===== config.mk =====
export PLATFORM = ihp-sg13g2
export DESIGN_NAME = logic_gate_pipe_flat
export DESIGN_NICKNAME = d
export VERILOG_FILES = /design/src/rtl/logic_gate_pipe_if.sv /design/src/rtl/logic_gate_pipe.sv /design/src/flat_wrapper.sv
export SDC_FILE = /design/constraint.sdc
export NUM_CORES = 1
export LEC_CHECK = 0
export ABC_CLOCK_PERIOD_IN_PS = 4240
export BUFFER_PORTS_ARGS = -buffer_cell sg13g2_buf_2
export CAP_MARGIN = 0
export CORE_ASPECT_RATIO = 1.2
export CORE_MARGIN = 20
export CORE_UTILIZATION = 40
export DETAILED_ROUTE_END_ITERATION = 8
export PLACE_DENSITY = 0.6
export SLEW_MARGIN = 30
export SYNTH_ARGS = -nofsm -noshare
export SYNTH_HDL_FRONTEND = slang
export SYNTH_SLANG_ARGS = --single-unit

===== constraint.sdc =====
create_clock -name clk -period 4.24 [get_ports clk]
set_clock_uncertainty 0.2 [all_clocks]
set_input_delay 0.636 -clock clk [delete_from_list [all_inputs] [get_ports clk]]
set_output_delay 0.636 -clock clk [all_outputs]
set_load 0.02 [all_outputs]

===== src/rtl/logic_gate_pipe_if.sv =====
// Streaming handshake bundle for logic_gate_pipe: input beats and packet results.
// The out_parity signal is present only when LOGIC_GATE_PIPE_PARITY_EN is defined.
interface logic_gate_pipe_if #(
    parameter int WIDTH = 8,
    parameter int CNT_W = 4
);
    logic             in_valid;
    logic             in_ready;
    logic [WIDTH-1:0] in_a;
    logic [WIDTH-1:0] in_b;
    logic [2:0]       in_op;
    logic             in_last;
    logic             out_valid;
    logic             out_ready;
    logic [WIDTH-1:0] out_y;
    logic [CNT_W-1:0] out_beats;
    logic             out_sat;
    logic             out_zero;
`ifdef LOGIC_GATE_PIPE_PARITY_EN
    logic             out_parity;

    modport slave (
        input  in_valid, in_a, in_b, in_op, in_last, out_ready,
        output in_ready, out_valid, out_y, out_beats, out_sat, out_zero, out_parity
    );
    modport master (
        output in_valid, in_a, in_b, in_op, in_last, out_ready,
        input  in_ready, out_valid, out_y, out_beats, out_sat, out_zero, out_parity
    );
`else
    modport slave (
        input  in_valid, in_a, in_b, in_op, in_last, out_ready,
        output in_ready, out_valid, out_y, out_beats, out_sat, out_zero
    );
    modport master (
        output in_valid, in_a, in_b, in_op, in_last, out_ready,
        input  in_ready, out_valid, out_y, out_beats, out_sat, out_zero
    );
`endif
endinterface


===== src/rtl/logic_gate_pipe.sv =====
// Registered bitwise logic op (AND/OR/XOR/PASS, optional invert) folding multi-beat packets.
// Optional feature macro: LOGIC_GATE_PIPE_PARITY_EN adds out_parity (XOR-reduction of out_y).
module logic_gate_pipe #(
    parameter int WIDTH = 8,
    parameter int CNT_W = 4
) (
    input logic             clk,
    input logic             rst,
    logic_gate_pipe_if.slave bus
);
    typedef enum logic {IDLE, ACC} state_t;

    localparam logic [CNT_W-1:0] CNT_MAX = '1;
    localparam logic [CNT_W-1:0] CNT_ONE = CNT_W'(1);

    state_t           state_q, state_d;
    logic [WIDTH-1:0] acc_q, acc_d;
    logic [2:0]       op_q, op_d;
    logic [CNT_W-1:0] cnt_q, cnt_d;
    logic             sat_q, sat_d;

    logic             valid_q, valid_d;
    logic [WIDTH-1:0] y_q, y_d;
    logic [CNT_W-1:0] beats_q, beats_d;
    logic             osat_q, osat_d;
    logic             zero_q, zero_d;

    logic             accept;
    logic [2:0]       op_eff;
    logic [WIDTH-1:0] beat_v;
    logic [WIDTH-1:0] acc_nx;
    logic [CNT_W-1:0] cnt_nx;
    logic             sat_nx;
    logic [WIDTH-1:0] res;

    function automatic logic [WIDTH-1:0] base_op(input logic [1:0] op,
                                                 input logic [WIDTH-1:0] x,
                                                 input logic [WIDTH-1:0] y);
        case (op)
            2'd0:    return x & y;
            2'd1:    return x | y;
            2'd2:    return x ^ y;
            default: return x;
        endcase
    endfunction

    assign bus.in_ready = !valid_q || bus.out_ready;
    assign accept       = bus.in_valid && bus.in_ready;

    // The first beat of a packet uses its own op; later beats reuse the latched one.
    always_comb begin
        op_eff = (state_q == IDLE) ? bus.in_op : op_q;
        beat_v = base_op(op_eff[1:0], bus.in_a, bus.in_b);
        acc_nx = beat_v;
        cnt_nx = CNT_ONE;
        sat_nx = 1'b0;
        if (state_q == ACC) begin
            acc_nx = (op_q[1:0] == 2'd3) ? beat_v : base_op(op_q[1:0], acc_q, beat_v);
            if (cnt_q == CNT_MAX) begin
                cnt_nx = cnt_q;
                sat_nx = 1'b1;
            end else begin
                cnt_nx = cnt_q + CNT_ONE;
                sat_nx = sat_q;
            end
        end
        res = op_eff[2] ? ~acc_nx : acc_nx;
    end

    always_comb begin
        state_d = state_q;
        acc_d   = acc_q;
        op_d    = op_q;
        cnt_d   = cnt_q;
        sat_d   = sat_q;
        valid_d = valid_q && !bus.out_ready;
        y_d     = y_q;
        beats_d = beats_q;
        osat_d  = osat_q;
        zero_d  = zero_q;
        if (accept) begin
            acc_d   = acc_nx;
            op_d    = op_eff;
            cnt_d   = cnt_nx;
            sat_d   = sat_nx;
            state_d = bus.in_last ? IDLE : ACC;
            if (bus.in_last) begin
                valid_d = 1'b1;
                y_d     = res;
                beats_d = cnt_nx;
                osat_d  = sat_nx;
                zero_d  = (res == '0);
            end
        end
    end

    always_ff @(posedge clk) begin
        if (rst) begin
            state_q <= IDLE;
            acc_q   <= '0;
            op_q    <= '0;
            cnt_q   <= '0;
            sat_q   <= 1'b0;
            valid_q <= 1'b0;
            y_q     <= '0;
            beats_q <= '0;
            osat_q  <= 1'b0;
            zero_q  <= 1'b1;
        end else begin
            state_q <= state_d;
            acc_q   <= acc_d;
            op_q    <= op_d;
            cnt_q   <= cnt_d;
            sat_q   <= sat_d;
            valid_q <= valid_d;
            y_q     <= y_d;
            beats_q <= beats_d;
            osat_q  <= osat_d;
            zero_q  <= zero_d;
        end
    end

    assign bus.out_valid = valid_q;
    assign bus.out_y     = y_q;
    assign bus.out_beats = beats_q;
    assign bus.out_sat   = osat_q;
    assign bus.out_zero  = zero_q;

`ifdef LOGIC_GATE_PIPE_PARITY_EN
    logic parity_q;

    always_ff @(posedge clk) begin
        if (rst) begin
            parity_q <= 1'b0;
        end else if (accept && bus.in_last) begin
            parity_q <= ^res;
        end
    end

    assign bus.out_parity = parity_q;
`endif
endmodule


===== src/flat_wrapper.sv =====
// flat-port wrapper written by rule: the top's interface ports become plain ports
module logic_gate_pipe_flat 
#(
    parameter int WIDTH = 8,
    parameter int CNT_W = 4
)
  (clk, rst, bus_in_valid, bus_in_a, bus_in_b, bus_in_op, bus_in_last, bus_out_ready, bus_in_ready, bus_out_valid, bus_out_y, bus_out_beats, bus_out_sat, bus_out_zero);
  logic_gate_pipe_if #(.WIDTH(WIDTH), .CNT_W(CNT_W)) bus_i ();
  input logic clk;
  input logic rst;
  input wire logic [$bits(bus_i.in_valid)-1:0] bus_in_valid;
  input wire logic [$bits(bus_i.in_a)-1:0] bus_in_a;
  input wire logic [$bits(bus_i.in_b)-1:0] bus_in_b;
  input wire logic [$bits(bus_i.in_op)-1:0] bus_in_op;
  input wire logic [$bits(bus_i.in_last)-1:0] bus_in_last;
  input wire logic [$bits(bus_i.out_ready)-1:0] bus_out_ready;
  output wire logic [$bits(bus_i.in_ready)-1:0] bus_in_ready;
  output wire logic [$bits(bus_i.out_valid)-1:0] bus_out_valid;
  output wire logic [$bits(bus_i.out_y)-1:0] bus_out_y;
  output wire logic [$bits(bus_i.out_beats)-1:0] bus_out_beats;
  output wire logic [$bits(bus_i.out_sat)-1:0] bus_out_sat;
  output wire logic [$bits(bus_i.out_zero)-1:0] bus_out_zero;
  assign bus_i.in_valid = bus_in_valid;
  assign bus_i.in_a = bus_in_a;
  assign bus_i.in_b = bus_in_b;
  assign bus_i.in_op = bus_in_op;
  assign bus_i.in_last = bus_in_last;
  assign bus_i.out_ready = bus_out_ready;
  assign bus_in_ready = bus_i.in_ready;
  assign bus_out_valid = bus_i.out_valid;
  assign bus_out_y = bus_i.out_y;
  assign bus_out_beats = bus_i.out_beats;
  assign bus_out_sat = bus_i.out_sat;
  assign bus_out_zero = bus_i.out_zero;
  logic_gate_pipe #(.WIDTH(WIDTH), .CNT_W(CNT_W)) u_core (.clk(clk), .rst(rst), .bus(bus_i));
endmodule

==> qor.csv, run 1 <==
stage,metric,value,unit
floorplan,fp.dieH,148,µm
setup_path,cp_top_family,compound AO/OA/AOI/OAI gates,
worst_hold_path,min-delay-path-class,reg2reg,
synth,syn_avg_cell_area,14.0,µm²
sta,fmaxAchievable,431,MHz
sta,max_slew_margin,0.867,
floorplan,tapCellCount,0,
detailed_routing,drt_first_iter_violations,94,
detailed_routing,drt_drc_violations_left,0,
synth,syn_inst,279,
setup_path,critical_path_cell_count,11,
detailed_routing,dr_wl_metal3,3.68,mm
clock_tree,max-clock-path-buffers,2,
sta,final_slew_viol_count,0,
setup_path,path_buf_inv,3,
sta,finalSetupTns,0,ns
detailed_routing,metal2Wirelength,3.90,mm
setup_path,setup.worst_path.end_class,flip-flop,
power_and_ir_drop,worst_ir_drop_vdd,990,µV
cells_and_area,fillerInstances,563,
cells_and_area,syn2layout_area_growth,18.5,%
synth,synth_ff_type,dfrbpq_1,
synth,synth.distinct_cells,29,
cells_and_area,nNetsFinal,388,
clock_tree,post_cts_hold_buffers,0,
synth,mappedNetlistArea,0.00391,mm²
placement,preCtsSetupSlack,1.69,ns
floorplan,die_footprint,0.0193,mm²
sta,max_slew.worst_pin.slew,0.333,ns
cells_and_area,utilization,0.505,
clock_tree,post_cts.resized_instances,0,
sta,minimum_period_implied_by_the_final_worst_setup_slack,2.32,ns
flow_run,max_cap_violations,0,
clock_tree,numCtsBuffers,9,
cells_and_area,layout-drive-gt1-share,0.146,
floorplan,coreArea,0.00916,mm²
sta,hold_slack,0.0922,ns
detailed_routing,via_count,2059,
grt,globalRouteOverflowTotal,0,
placement,dpl.hpwl,5.94,mm
grt,all_layer_gr_usage,0.0571,
clock_tree,ctsHtreeMaxLevel,3,
setup_path,crit_arrival,2.22,ns
setup_path,worst-endpoint-required,4.13,ns
power_and_ir_drop,power.leakage,0.297,µW
sta,timing.final.setup_violations,0,
grt,grt_max_degree,9,
grt,first_pass_grt_wire_length,12.4,mm
setup_path,cp_slowest_cell,a221oi_1,
synth,ys_ff_latch,32,
sta,worst_slack,1.92,ns
run_status,outcome,finished clean,
setup_path,worstSetupPathType,in2reg,
sta,fin_crit_sh,0.547,
setup_path,crit_path_max_fanout,8,
clock_tree,cts_root_buf,buf_4,
setup_path,worstSetupStartpoint,bus_in_op[1],
setup_path,critical_path.reg2reg.startpoint,u_core.op_q[1]$_SDFFE_PP0P_,
sta,report.final.hold_viol_count,0,
setup_path,worstSetupEndpoint,u_core.bus.out_zero$_SDFFE_PP1P_,
power_and_ir_drop,cellPowerDensity,155,mW/mm²
detailed_routing,antenna_violating_nets_post_route,0,
clock_tree,latest_clock_arrival_within_the_worst_skew_pair,0.22,ns
setup_path,critPathLaunchType,input port,
placement,gp_congestion,0.516,
detailed_routing,drt-pass1-iter-count,4,
placement,port-buffer-count,39,
synth,synth_seq_area_share,0.401,
detailed_routing,route.detailed.vias_per_inst,5.69,
detailed_routing,drt-total-wl,7.65,mm
detailed_routing,per_cell_routed_wire_length,21.1,µm
grt,antenna_found_initial,0,
setup_path,cpPeakStageDelay,0.25,ns
clock_tree,clock_transition_at_path_regs,0.04,ns
detailed_routing,routed-wl-metal4,24,µm
floorplan,initial_utilization,0.426,
sta,setup_repair_after_global_routing_missed_its_margin,false,
setup_path,worst_reg_to_reg_path_cell_count,10,
floorplan,boundaryPins,40,
cells_and_area,mostFrequentLayoutCell,nor2_1,
cells_and_area,antennaDiodeCount,0,
grt,number_of_global_route_vias_before_repair,2175,
floorplan,std_cell_rows,27,
setup_path,critical_path.reg2reg.endpoint,u_core.bus.out_zero$_SDFFE_PP1P_,
clock_tree,tritoncts,built,
sta,fanout_violations,0,
synth,yosysWarnings,1,
setup_path,reg2reg_slack,2.08,ns
floorplan,floorplan.die.width,130,µm
setup_path,crit_chain,"buf_2, mux2_1, buf_1, buf_1, o21ai_1, a221oi_1, a21oi_1, nor3_2, and4_1, a22oi_1, o21ai_1",
clock_tree,post_cts_setup_repair_bufs,0,
clock_tree,clock_sink_count,32,
cells_and_area,mostFrequentLayoutCells,"nor2_1 (49), buf_2 (39), dfrbpq_1 (32), tiehi (32), a21oi_1 (25)",
==> where the power goes <==
part	internal (µW)	switching (µW)
Clock	77.4	70.3
Combinational	52.8	78.5
Sequential	429	9.03
Total	560	158
==> state kept, by name, summed over array words and instances (netlist names) <==
signal and count:
u_core.bus.out_sat 1, u_core.bus.out_zero 1, u_core.bus.out_beats 4, u_core.acc_q 8
u_core.state_q 1, u_core.bus.out_y 8, u_core.op_q 3, u_core.cnt_q 4
u_core.bus.out_valid 1, u_core.sat_q 1
==> through the flow <==
| stage | instances | cell area, µm² | total power [µW] |
|---|---|---|---|
| finish | 362 | 4630 | 718 |
| global route | 362 | 4630 | 754 |
| CTS | 362 | 4630 | 724 |
| detailed placement | 353 | 4500 | 574 |
| global placement | 353 | 4500 | 573 |
| floorplan | 310 | 4130 | 536 |
==> logic make-up after synthesis <==
| family | Yosys count | synth area share |
|---|---|---|
| other | 1 | 0.00186 |
| muxes | 4 | 0.0186 |
| AOI/OAI and AO/OA | 57 | 0.149 |
| buffers and inverters | 37 | 0.0632 |
| DFF | 32 | 0.401 |
| and+or+nand+nor | 139 | 0.333 |
| xor gates and xnor gates | 9 | 0.0334 |
==> worst min-delay path, delay by kind of cell (launching register included) <==
family / cells / cell delay, ns
flip-flops: 1 / 0.18
AND/OR/NAND/NOR: 1 / 0.03
AO/OA/AOI/OAI: 1 / 0.04
==> metal layers <==
| metal | track usage | share of wire |
|---|---|---|
| Metal5 | 0.00147 | 0.0061 |
| Metal3 | 0.0947 | 0.48 |
| Metal4 | 0 | 0.0031 |
| Metal2 | 0.138 | 0.51 |
==> cells in the mapped netlist, types with 5 or more instances <==
cell type / number / area share
nor2_1: 49 / 0.091
nor3_1: 18 / 0.042
and2_1: 10 / 0.023
xnor2_1: 8 / 0.030
o21ai_1: 18 / 0.042
buf_1: 13 / 0.024
nand3_1: 6 / 0.014
a21o_1: 5 / 0.016
nand2_1: 11 / 0.020
inv_1: 21 / 0.029
and4_1: 14 / 0.052
dfrbpq_1: 32 / 0.40
nand2b_1: 10 / 0.023
a21oi_1: 25 / 0.058
a221oi_1: 8 / 0.030
==> worst min-delay path by stage <==
stage,startpoint,to,slack (ns),cells past startpoint
6_report,u_core.sat_q$_SDFFE_PP0P_,u_core.sat_q$_SDFFE_PP0P_,0.09,2
3_3_place_gp,u_core.sat_q$_SDFFE_PP0P_,u_core.sat_q$_SDFFE_PP0P_,0.08,2
3_5_place_dp,u_core.sat_q$_SDFFE_PP0P_,u_core.sat_q$_SDFFE_PP0P_,0.08,2
5_1_grt,u_core.sat_q$_SDFFE_PP0P_,u_core.sat_q$_SDFFE_PP0P_,0.11,2
2_1_floorplan,u_core.sat_q$_SDFFE_PP0P_,u_core.sat_q$_SDFFE_PP0P_,0.07,2
4_1_cts,u_core.sat_q$_SDFFE_PP0P_,u_core.sat_q$_SDFFE_PP0P_,0.09,2
==> area by class of cell <==
| cell class | instances | area (µm²) | share of cell area |
|---|---|---|---|
| multi-input cells | 209 | 2080 | 0.450 |
| flip-flops and latches | 32 | 1570 | 0.339 |
| inverters | 21 | 114 | 0.0247 |
| repair buffers | 59 | 499 | 0.108 |
| tie cells | 32 | 232 | 0.0502 |
| clock buffers | 9 | 131 | 0.0282 |
Power figures use the tool's default switching activity.
==> run 2, diff against run 1 <==
--- a/config.mk
+++ b/config.mk
@@ -5,7 +5,7 @@
 export SDC_FILE = /design/constraint.sdc
 export NUM_CORES = 1
 export LEC_CHECK = 0
-export ABC_CLOCK_PERIOD_IN_PS = 4240
+export ABC_CLOCK_PERIOD_IN_PS = 2400
 export BUFFER_PORTS_ARGS = -buffer_cell sg13g2_buf_2
 export CAP_MARGIN = 0
 export CORE_ASPECT_RATIO = 1.2
==> constraint.sdc (replaced) <==
create_clock -name clk -period 2.4 [get_ports clk]
set_clock_uncertainty 0.2 [all_clocks]
set_input_delay 0.36 -clock clk [delete_from_list [all_inputs] [get_ports clk]]
set_output_delay 0.36 -clock clk [all_outputs]
set_load 0.02 [all_outputs]
==> run 2 against run 1 <==
Register-to-register slack worse by 1.8 ns. Worst setup slack worse by 1.6 ns. Critical path depth is 3 lower. Critical path type is now reg2reg. First-iteration DRC count is 29% higher. Count of clock-buffer cells in the layout stayed put. Largest power group unchanged. Hold slack better by 0.0018 ns. Global-route usage hardly changed. Sequential power is 77% higher. Cell count is 0.55% higher. Sequential cell count stayed put. Routed wire length is 1.1% higher.
==> qor.csv, run 2 (synthesis gave the netlist of run 1 again) <==
stage,metric,value,unit,change
run_status,outcome,finished clean,,
sta,fmaxAchievable,481,MHz,
power_and_ir_drop,clockPowerShare,0.208,,+0.002
power_and_ir_drop,worst_ir_drop_vdd,1900,µV,+92%
placement,port-buffer-count,39,,unchanged
floorplan,coreArea,0.00916,mm²,unchanged
sta,worst_slack,0.322,ns,-1.60 ns
detailed_routing,drt_drc_violations_left,0,,unchanged
grt,grt_max_degree,9,,unchanged
clock_tree,latest_clock_arrival_within_the_worst_skew_pair,0.22,ns,about the same
clock_tree,clock_transition_at_path_regs,0.04,ns,about the same
sta,fin_crit_sh,0.866,,
detailed_routing,antenna_violating_nets_post_route,0,,unchanged
floorplan,initial_utilization,0.426,,unchanged
power_and_ir_drop,power.leakage,0.291,µW,-1.8%
grt,globalRouteOverflowTotal,0,,unchanged
floorplan,die_footprint,0.0193,mm²,unchanged
setup_path,critPathLaunchType,flip-flop,,
sta,final_slew_viol_count,0,,unchanged
flow_run,max_cap_violations,0,,unchanged
detailed_routing,via_count,2093,,+1.7%
setup_path,setup.worst_path.end_class,flip-flop,,
floorplan,std_cell_rows,27,,unchanged
power_and_ir_drop,switchingPower,285,µW,+80%
power_and_ir_drop,seq_power_share,0.608,,-0.003
power_and_ir_drop,switching_share,0.223,,+0.00330
setup_path,worstSetupPathType,reg2reg,,
cells_and_area,antennaDiodeCount,0,,unchanged
power_and_ir_drop,cell_internal_pwr,990,µW,+77%
grt,antenna_found_initial,0,,unchanged
grt,all_layer_gr_usage,0.0575,,+0.000368
detailed_routing,routed-wl-metal4,77,µm,+220%
sta,fanout_violations,0,,unchanged
clock_tree,ctsHtreeMaxLevel,3,,unchanged
cells_and_area,layout-drive-gt1-share,0.146,,-0.000804
clock_tree,max-clock-path-buffers,2,,unchanged
detailed_routing,route.detailed.vias_per_inst,5.75,,+1.1%
sta,report.final.hold_viol_count,0,,unchanged
clock_tree,numCtsBuffers,9,,unchanged
detailed_routing,drt-pass1-iter-count,4,,unchanged
clock_tree,post_cts.resized_instances,0,,unchanged
power_and_ir_drop,cellPowerDensity,275,mW/mm²,+77%
clock_tree,tritoncts,built,,
clock_tree,post_cts_hold_buffers,0,,unchanged
floorplan,floorplan.die.width,130,µm,unchanged
cells_and_area,mostFrequentLayoutCell,nor2_1,,
placement,preCtsSetupSlack,0.261,ns,-1.43 ns
detailed_routing,drt_first_iter_violations,121,,+29%
cells_and_area,nNetsFinal,390,,+0.52%
setup_path,worst_reg_to_reg_path_cell_count,8,,-2
grt,number_of_global_route_vias_before_repair,2154,,-0.97%
detailed_routing,metal2Wirelength,3.94,mm,+0.97%
grt,first_pass_grt_wire_length,12.5,mm,+1.2%
sta,max_slew_margin,0.863,,-0.00425
cells_and_area,fillerInstances,582,,+3.4%
power_and_ir_drop,share_of_total_power_in_combinational_logic,0.185,,+0.002
worst_hold_path,min-delay-path-class,reg2reg,,
clock_tree,post_cts_setup_repair_bufs,0,,unchanged
sta,finalSetupTns,0,ns,unchanged
power_and_ir_drop,fin_total_pwr,1280,µW,+78%
sta,minimum_period_implied_by_the_final_worst_setup_slack,2.08,ns,
placement,gp_congestion,0.519,,+0.62%
sta,setup_repair_after_global_routing_missed_its_margin,false,,
setup_path,crit_arrival,1.98,ns,-0.24 ns
placement,dpl.hpwl,6.12,mm,+3.0%
floorplan,boundaryPins,40,,unchanged
floorplan,fp.dieH,148,µm,unchanged
floorplan,tapCellCount,0,,unchanged
setup_path,cp_slowest_cell,a221oi_1,,
detailed_routing,dr_wl_metal3,3.72,mm,+1.1%
sta,max_slew.worst_pin.slew,0.344,ns,+0.0107 ns
clock_tree,clock_sink_count,32,,unchanged
cells_and_area,syn2layout_area_growth,18.9,%,
detailed_routing,drt-total-wl,7.74,mm,+1.1%
detailed_routing,per_cell_routed_wire_length,21.3,µm,+0.56%
setup_path,cpPeakStageDelay,0.30,ns,+0.05 ns
setup_path,crit_path_max_fanout,7,,-1
setup_path,crit_chain,"mux2_1, xnor2_1, a221oi_1, mux2_1, nor3_1, and4_1, o21ai_1, o21ai_1",,
setup_path,worst-endpoint-required,2.30,ns,-1.83 ns
clock_tree,cts_root_buf,buf_4,,
worst_hold_path,timing.hold.worst_path_depth,2,,unchanged
sta,timing.final.setup_violations,0,,unchanged
cells_and_area,mostFrequentLayoutCells,"nor2_1 (49), buf_2 (39), dfrbpq_1 (32), tiehi (32), a21oi_1 (25)",,
==> run 2: cell types whose count changed in the layout (fill, tap and decap cells not counted) <==
cell,change
buf_1,+2
==> run 2: stage by stage <==
step           area, µm²  utilization  cells  hold slack (ns)
4_1_cts             4640        0.507    364           0.0926
6_report            4640        0.507    364           0.0941
3_3_place_gp        4510        0.493    355           0.0768
5_1_grt             4640        0.507    364           0.0960
2_1_floorplan       4130            -    310           0.0660
3_5_place_dp        4510        0.493    355           0.0823
==> run 2: cell type report <==
class,count,area (µm²),area share
clock buffer,9,131,0.0281
inverter,21,114,0.0246
multi-input combinational,209,2080,0.449
sequential,32,1570,0.338
tie,32,232,0.0500
timing repair buffer,61,513,0.111
==> run 2: worst paths after layout <==
path / from / endpoint / slack, ns
max: u_core.state_q$_SDFFE_PP0P_ / u_core.bus.out_zero$_SDFFE_PP1P_ / 0.32
min: u_core.sat_q$_SDFFE_PP0P_ / u_core.sat_q$_SDFFE_PP0P_ / 0.09
max reg2reg: u_core.state_q$_SDFFE_PP0P_ / u_core.bus.out_zero$_SDFFE_PP1P_ / 0.32
min reg2reg: u_core.sat_q$_SDFFE_PP0P_ / u_core.sat_q$_SDFFE_PP0P_ / 0.09
==> run 2: critical path: cells and delay by family (launching register included) <==
kind                      cells  cell delay [ns]
AOI/OAI and AO/OA             3             0.44
muxes                         2             0.51
DFF                           1             0.26
xor gates and xnor gates      1             0.23
and+or+nand+nor               2             0.32
==> run 2: power by group through the flow <==
stage / Combinational [µW] / Clock (µW) / Sequential (µW)
floorplan: 161 / 0 / 786
global placement: 232 / 0 / 782
detailed placement: 234 / 0 / 783
CTS: 235 / 270 / 775
global route: 262 / 293 / 778
finish: 236 / 265 / 775
==> run 2: layer usage <==
metal	track usage	part of all wire
Metal2	0.144	0.51
Metal3	0.0929	0.48
Metal4	0	0.010
Metal5	0	0
==> run 3, diff against run 2 <==
==> constraint.sdc (replaced) <==
create_clock -name clk -period 2.4 [get_ports clk]
set_clock_uncertainty 0.2 [all_clocks]
set_input_delay 0.12 -clock clk [delete_from_list [all_inputs] [get_ports clk]]
set_output_delay 0.12 -clock clk [all_outputs]
set_load 0.02 [all_outputs]
==> run 3 against run 2 <==
Sequential cell count did not move. Clock power down 2%. Count of clock-buffer cells in the layout stayed put. Non-clock buffer count grew 1. Highest routed layer unchanged. Hold slack worse by 0.038 ns. First-iteration DRC count decreased by 14%. Critical path type unchanged. Largest power group unchanged. Register-to-register slack got worse by 0.02 ns. Core utilization increased by 0.38 points.
==> qor.csv, run 3 (synthesis gave the netlist of run 1 again) <==
stage,metric,value,unit,change
power_and_ir_drop,seq_power_share,0.609,,about the same
cells_and_area,utilization,0.511,,+0.00376
sta,finalSetupTns,0,ns,unchanged
setup_path,reg2reg_slack,0.30,ns,-0.02 ns
setup_path,crit_arrival,2.00,ns,+0.02 ns
cells_and_area,fillerInstances,565,,-2.9%
setup_path,worst_reg_to_reg_path_cell_count,10,,+2
sta,fanout_violations,0,,unchanged
detailed_routing,antenna_violating_nets_post_route,0,,unchanged
clock_tree,cts_root_buf,buf_4,,
detailed_routing,routed-wl-metal4,86,µm,+12%
placement,port-buffer-count,39,,unchanged
detailed_routing,via_count,2034,,-2.8%
power_and_ir_drop,switching_share,0.220,,-0.00347
power_and_ir_drop,switchingPower,280,µW,-1.8%
grt,globalRouteOverflowTotal,0,,unchanged
sta,minimum_period_implied_by_the_final_worst_setup_slack,2.10,ns,+0.0227 ns
clock_tree,ctsHtreeMaxLevel,3,,unchanged
detailed_routing,drt_drc_violations_left,0,,unchanged
sta,final_slew_viol_count,0,,unchanged
floorplan,die_footprint,0.0193,mm²,unchanged
detailed_routing,per_cell_routed_wire_length,21.3,µm,+0.16%
setup_path,critical_path.reg2reg.startpoint,u_core.op_q[1]$_SDFFE_PP0P_,,
clock_tree,post_cts.resized_instances,0,,unchanged
clock_tree,latest_clock_arrival_within_the_worst_skew_pair,0.22,ns,about the same
setup_path,setup.worst_path.end_class,flip-flop,,
cells_and_area,layout-drive-gt1-share,0.145,,-0.000399
detailed_routing,route.detailed.vias_per_inst,5.57,,-3.1%
sta,max_slew.worst_pin.slew,0.342,ns,-0.00154 ns
power_and_ir_drop,power.leakage,0.295,µW,+1.3%
setup_path,worstSetupPathType,reg2reg,,
power_and_ir_drop,clockPowerShare,0.204,,-0.004
worst_hold_path,timing.hold.worst_path_depth,4,,+2
setup_path,critical_path.reg2reg.endpoint,u_core.bus.out_zero$_SDFFE_PP1P_,,
grt,all_layer_gr_usage,0.0588,,+0.00131
detailed_routing,drt-total-wl,7.77,mm,+0.44%
clock_tree,clock_sink_count,32,,unchanged
cells_and_area,antennaDiodeCount,0,,unchanged
grt,grt_max_degree,9,,unchanged
cells_and_area,mostFrequentLayoutCells,"nor2_1 (49), buf_2 (39), dfrbpq_1 (32), tiehi (32), a21oi_1 (25)",,
cells_and_area,syn2layout_area_growth,19.7,%,
run_status,outcome,finished clean,,
sta,setup_repair_after_global_routing_missed_its_margin,false,,
flow_run,max_cap_violations,0,,unchanged
power_and_ir_drop,cell_internal_pwr,992,µW,+0.17%
sta,report.final.hold_viol_count,0,,unchanged
power_and_ir_drop,cellPowerDensity,272,mW/mm²,-1.0%
detailed_routing,top_signal_layer_used,Metal4,,
floorplan,tapCellCount,0,,unchanged
floorplan,std_cell_rows,27,,unchanged
worst_hold_path,min-delay-path-class,in2reg,,
detailed_routing,metal2Wirelength,4.07,mm,+3.3%
clock_tree,numCtsBuffers,9,,unchanged
sta,timing.final.setup_violations,0,,unchanged
floorplan,floorplan.die.width,130,µm,unchanged
cells_and_area,mostFrequentLayoutCell,nor2_1,,
detailed_routing,drt-pass1-iter-count,4,,unchanged
floorplan,boundaryPins,40,,unchanged
clock_tree,tritoncts,built,,
cells_and_area,post-route-cell-area,0.00468,mm²,+0.74%
sta,fin_crit_sh,0.876,,+0.00948
grt,number_of_global_route_vias_before_repair,2229,,+3.5%
grt,first_pass_grt_wire_length,12.8,mm,+2.4%
grt,antenna_found_initial,0,,unchanged
sta,max_slew_margin,0.864,,about the same
setup_path,worstSetupEndpoint,u_core.bus.out_zero$_SDFFE_PP1P_,,
setup_path,crit_path_max_fanout,8,,+1
setup_path,worstSetupStartpoint,u_core.op_q[1]$_SDFFE_PP0P_,,
detailed_routing,drt_first_iter_violations,104,,-14%
placement,place_area,0.00450,mm²,-0.32%
clock_tree,clock_transition_at_path_regs,0.04,ns,about the same
power_and_ir_drop,worst_ir_drop_vdd,2490,µV,+31%
clock_tree,max-clock-path-buffers,2,,unchanged
floorplan,coreArea,0.00916,mm²,unchanged
placement,dpl.hpwl,6.13,mm,+0.18%
sta,fmaxAchievable,476,MHz,-1.1%
cells_and_area,nNetsFinal,391,,+0.26%
setup_path,worst-endpoint-required,2.29,ns,about the same
power_and_ir_drop,share_of_total_power_in_combinational_logic,0.187,,+0.002
floorplan,fp.dieH,148,µm,unchanged
power_and_ir_drop,fin_total_pwr,1270,µW,-0.27%
placement,gp_congestion,0.520,,+0.17%
floorplan,initial_utilization,0.426,,unchanged
setup_path,critPathLaunchType,flip-flop,,
detailed_routing,dr_wl_metal3,3.61,mm,-2.8%
==> run 3: cell count changes in the layout (fill, tap and decap cells not counted) <==
cell | previous run | this run
buf_1 | 22 | 20
dlygate4sd3_1 | 0 | 3
==> run 3: metrics by stage <==
stage | setup WS (ns) | std cells | hold WS [ns]
floorplan | 0.601 | 310 | 0.0599
global placement | 0.334 | 353 | 0.0800
detailed placement | 0.274 | 353 | 0.0849
CTS | 0.291 | 365 | 0.0515
global route | 0.132 | 365 | 0.0593
finish | 0.299 | 365 | 0.0558
==> run 3: routing by layer <==
layer   GRT usage  vias up
Metal4          0        0
Metal3     0.0981       12
Metal2      0.143      893
Metal5          0        -
Metal1          -     1129
==> run 3: worst min path at each step <==
stage                         startpoint                               end  slack, ns
3_3_place_gp   u_core.sat_q$_SDFFE_PP0P_         u_core.sat_q$_SDFFE_PP0P_       0.08
2_1_floorplan                        rst  u_core.bus.out_y[0]$_SDFFE_PP0P_       0.06
3_5_place_dp   u_core.sat_q$_SDFFE_PP0P_         u_core.sat_q$_SDFFE_PP0P_       0.08
5_1_grt                     bus_in_valid      u_core.acc_q[3]$_SDFFE_PP0P_       0.06
4_1_cts                     bus_in_valid         u_core.sat_q$_SDFFE_PP0P_       0.05
6_report                    bus_in_valid      u_core.acc_q[3]$_SDFFE_PP0P_       0.06
==> run 3: layout make-up <==
class	count	area (µm²)	share of cell area
inverter	21	114	0.0244
timing repair buffer	62	548	0.117
clock buffer	9	131	0.0279
multi-input combinational	209	2080	0.446
tie	32	232	0.0497
sequential	32	1570	0.335
==> run 3: timing repair <==
action / CTS / global route
setup buffers: 0 / 0
hold endpoints to repair: 7 / 0
hold buffers: 3 / 0
==> run 3: power by group through the flow <==
stage	registers [µW]	logic [µW]	clock network [µW]
3_5_place_dp	783	234	0
2_1_floorplan	786	161	0
3_3_place_gp	783	232	0
5_1_grt	777	266	296
4_1_cts	775	239	271
6_report	775	238	259
==> run 3: critical path: stages, from the launching register on <==
cell and delay (ns):
dfrbpq_1 0.25, mux2_1 0.19, buf_1 0.16, buf_1 0.18, o21ai_1 0.10, a221oi_1 0.20
a21oi_1 0.13, nor3_2 0.19, and4_1 0.20, a22oi_1 0.07, o21ai_1 0.10
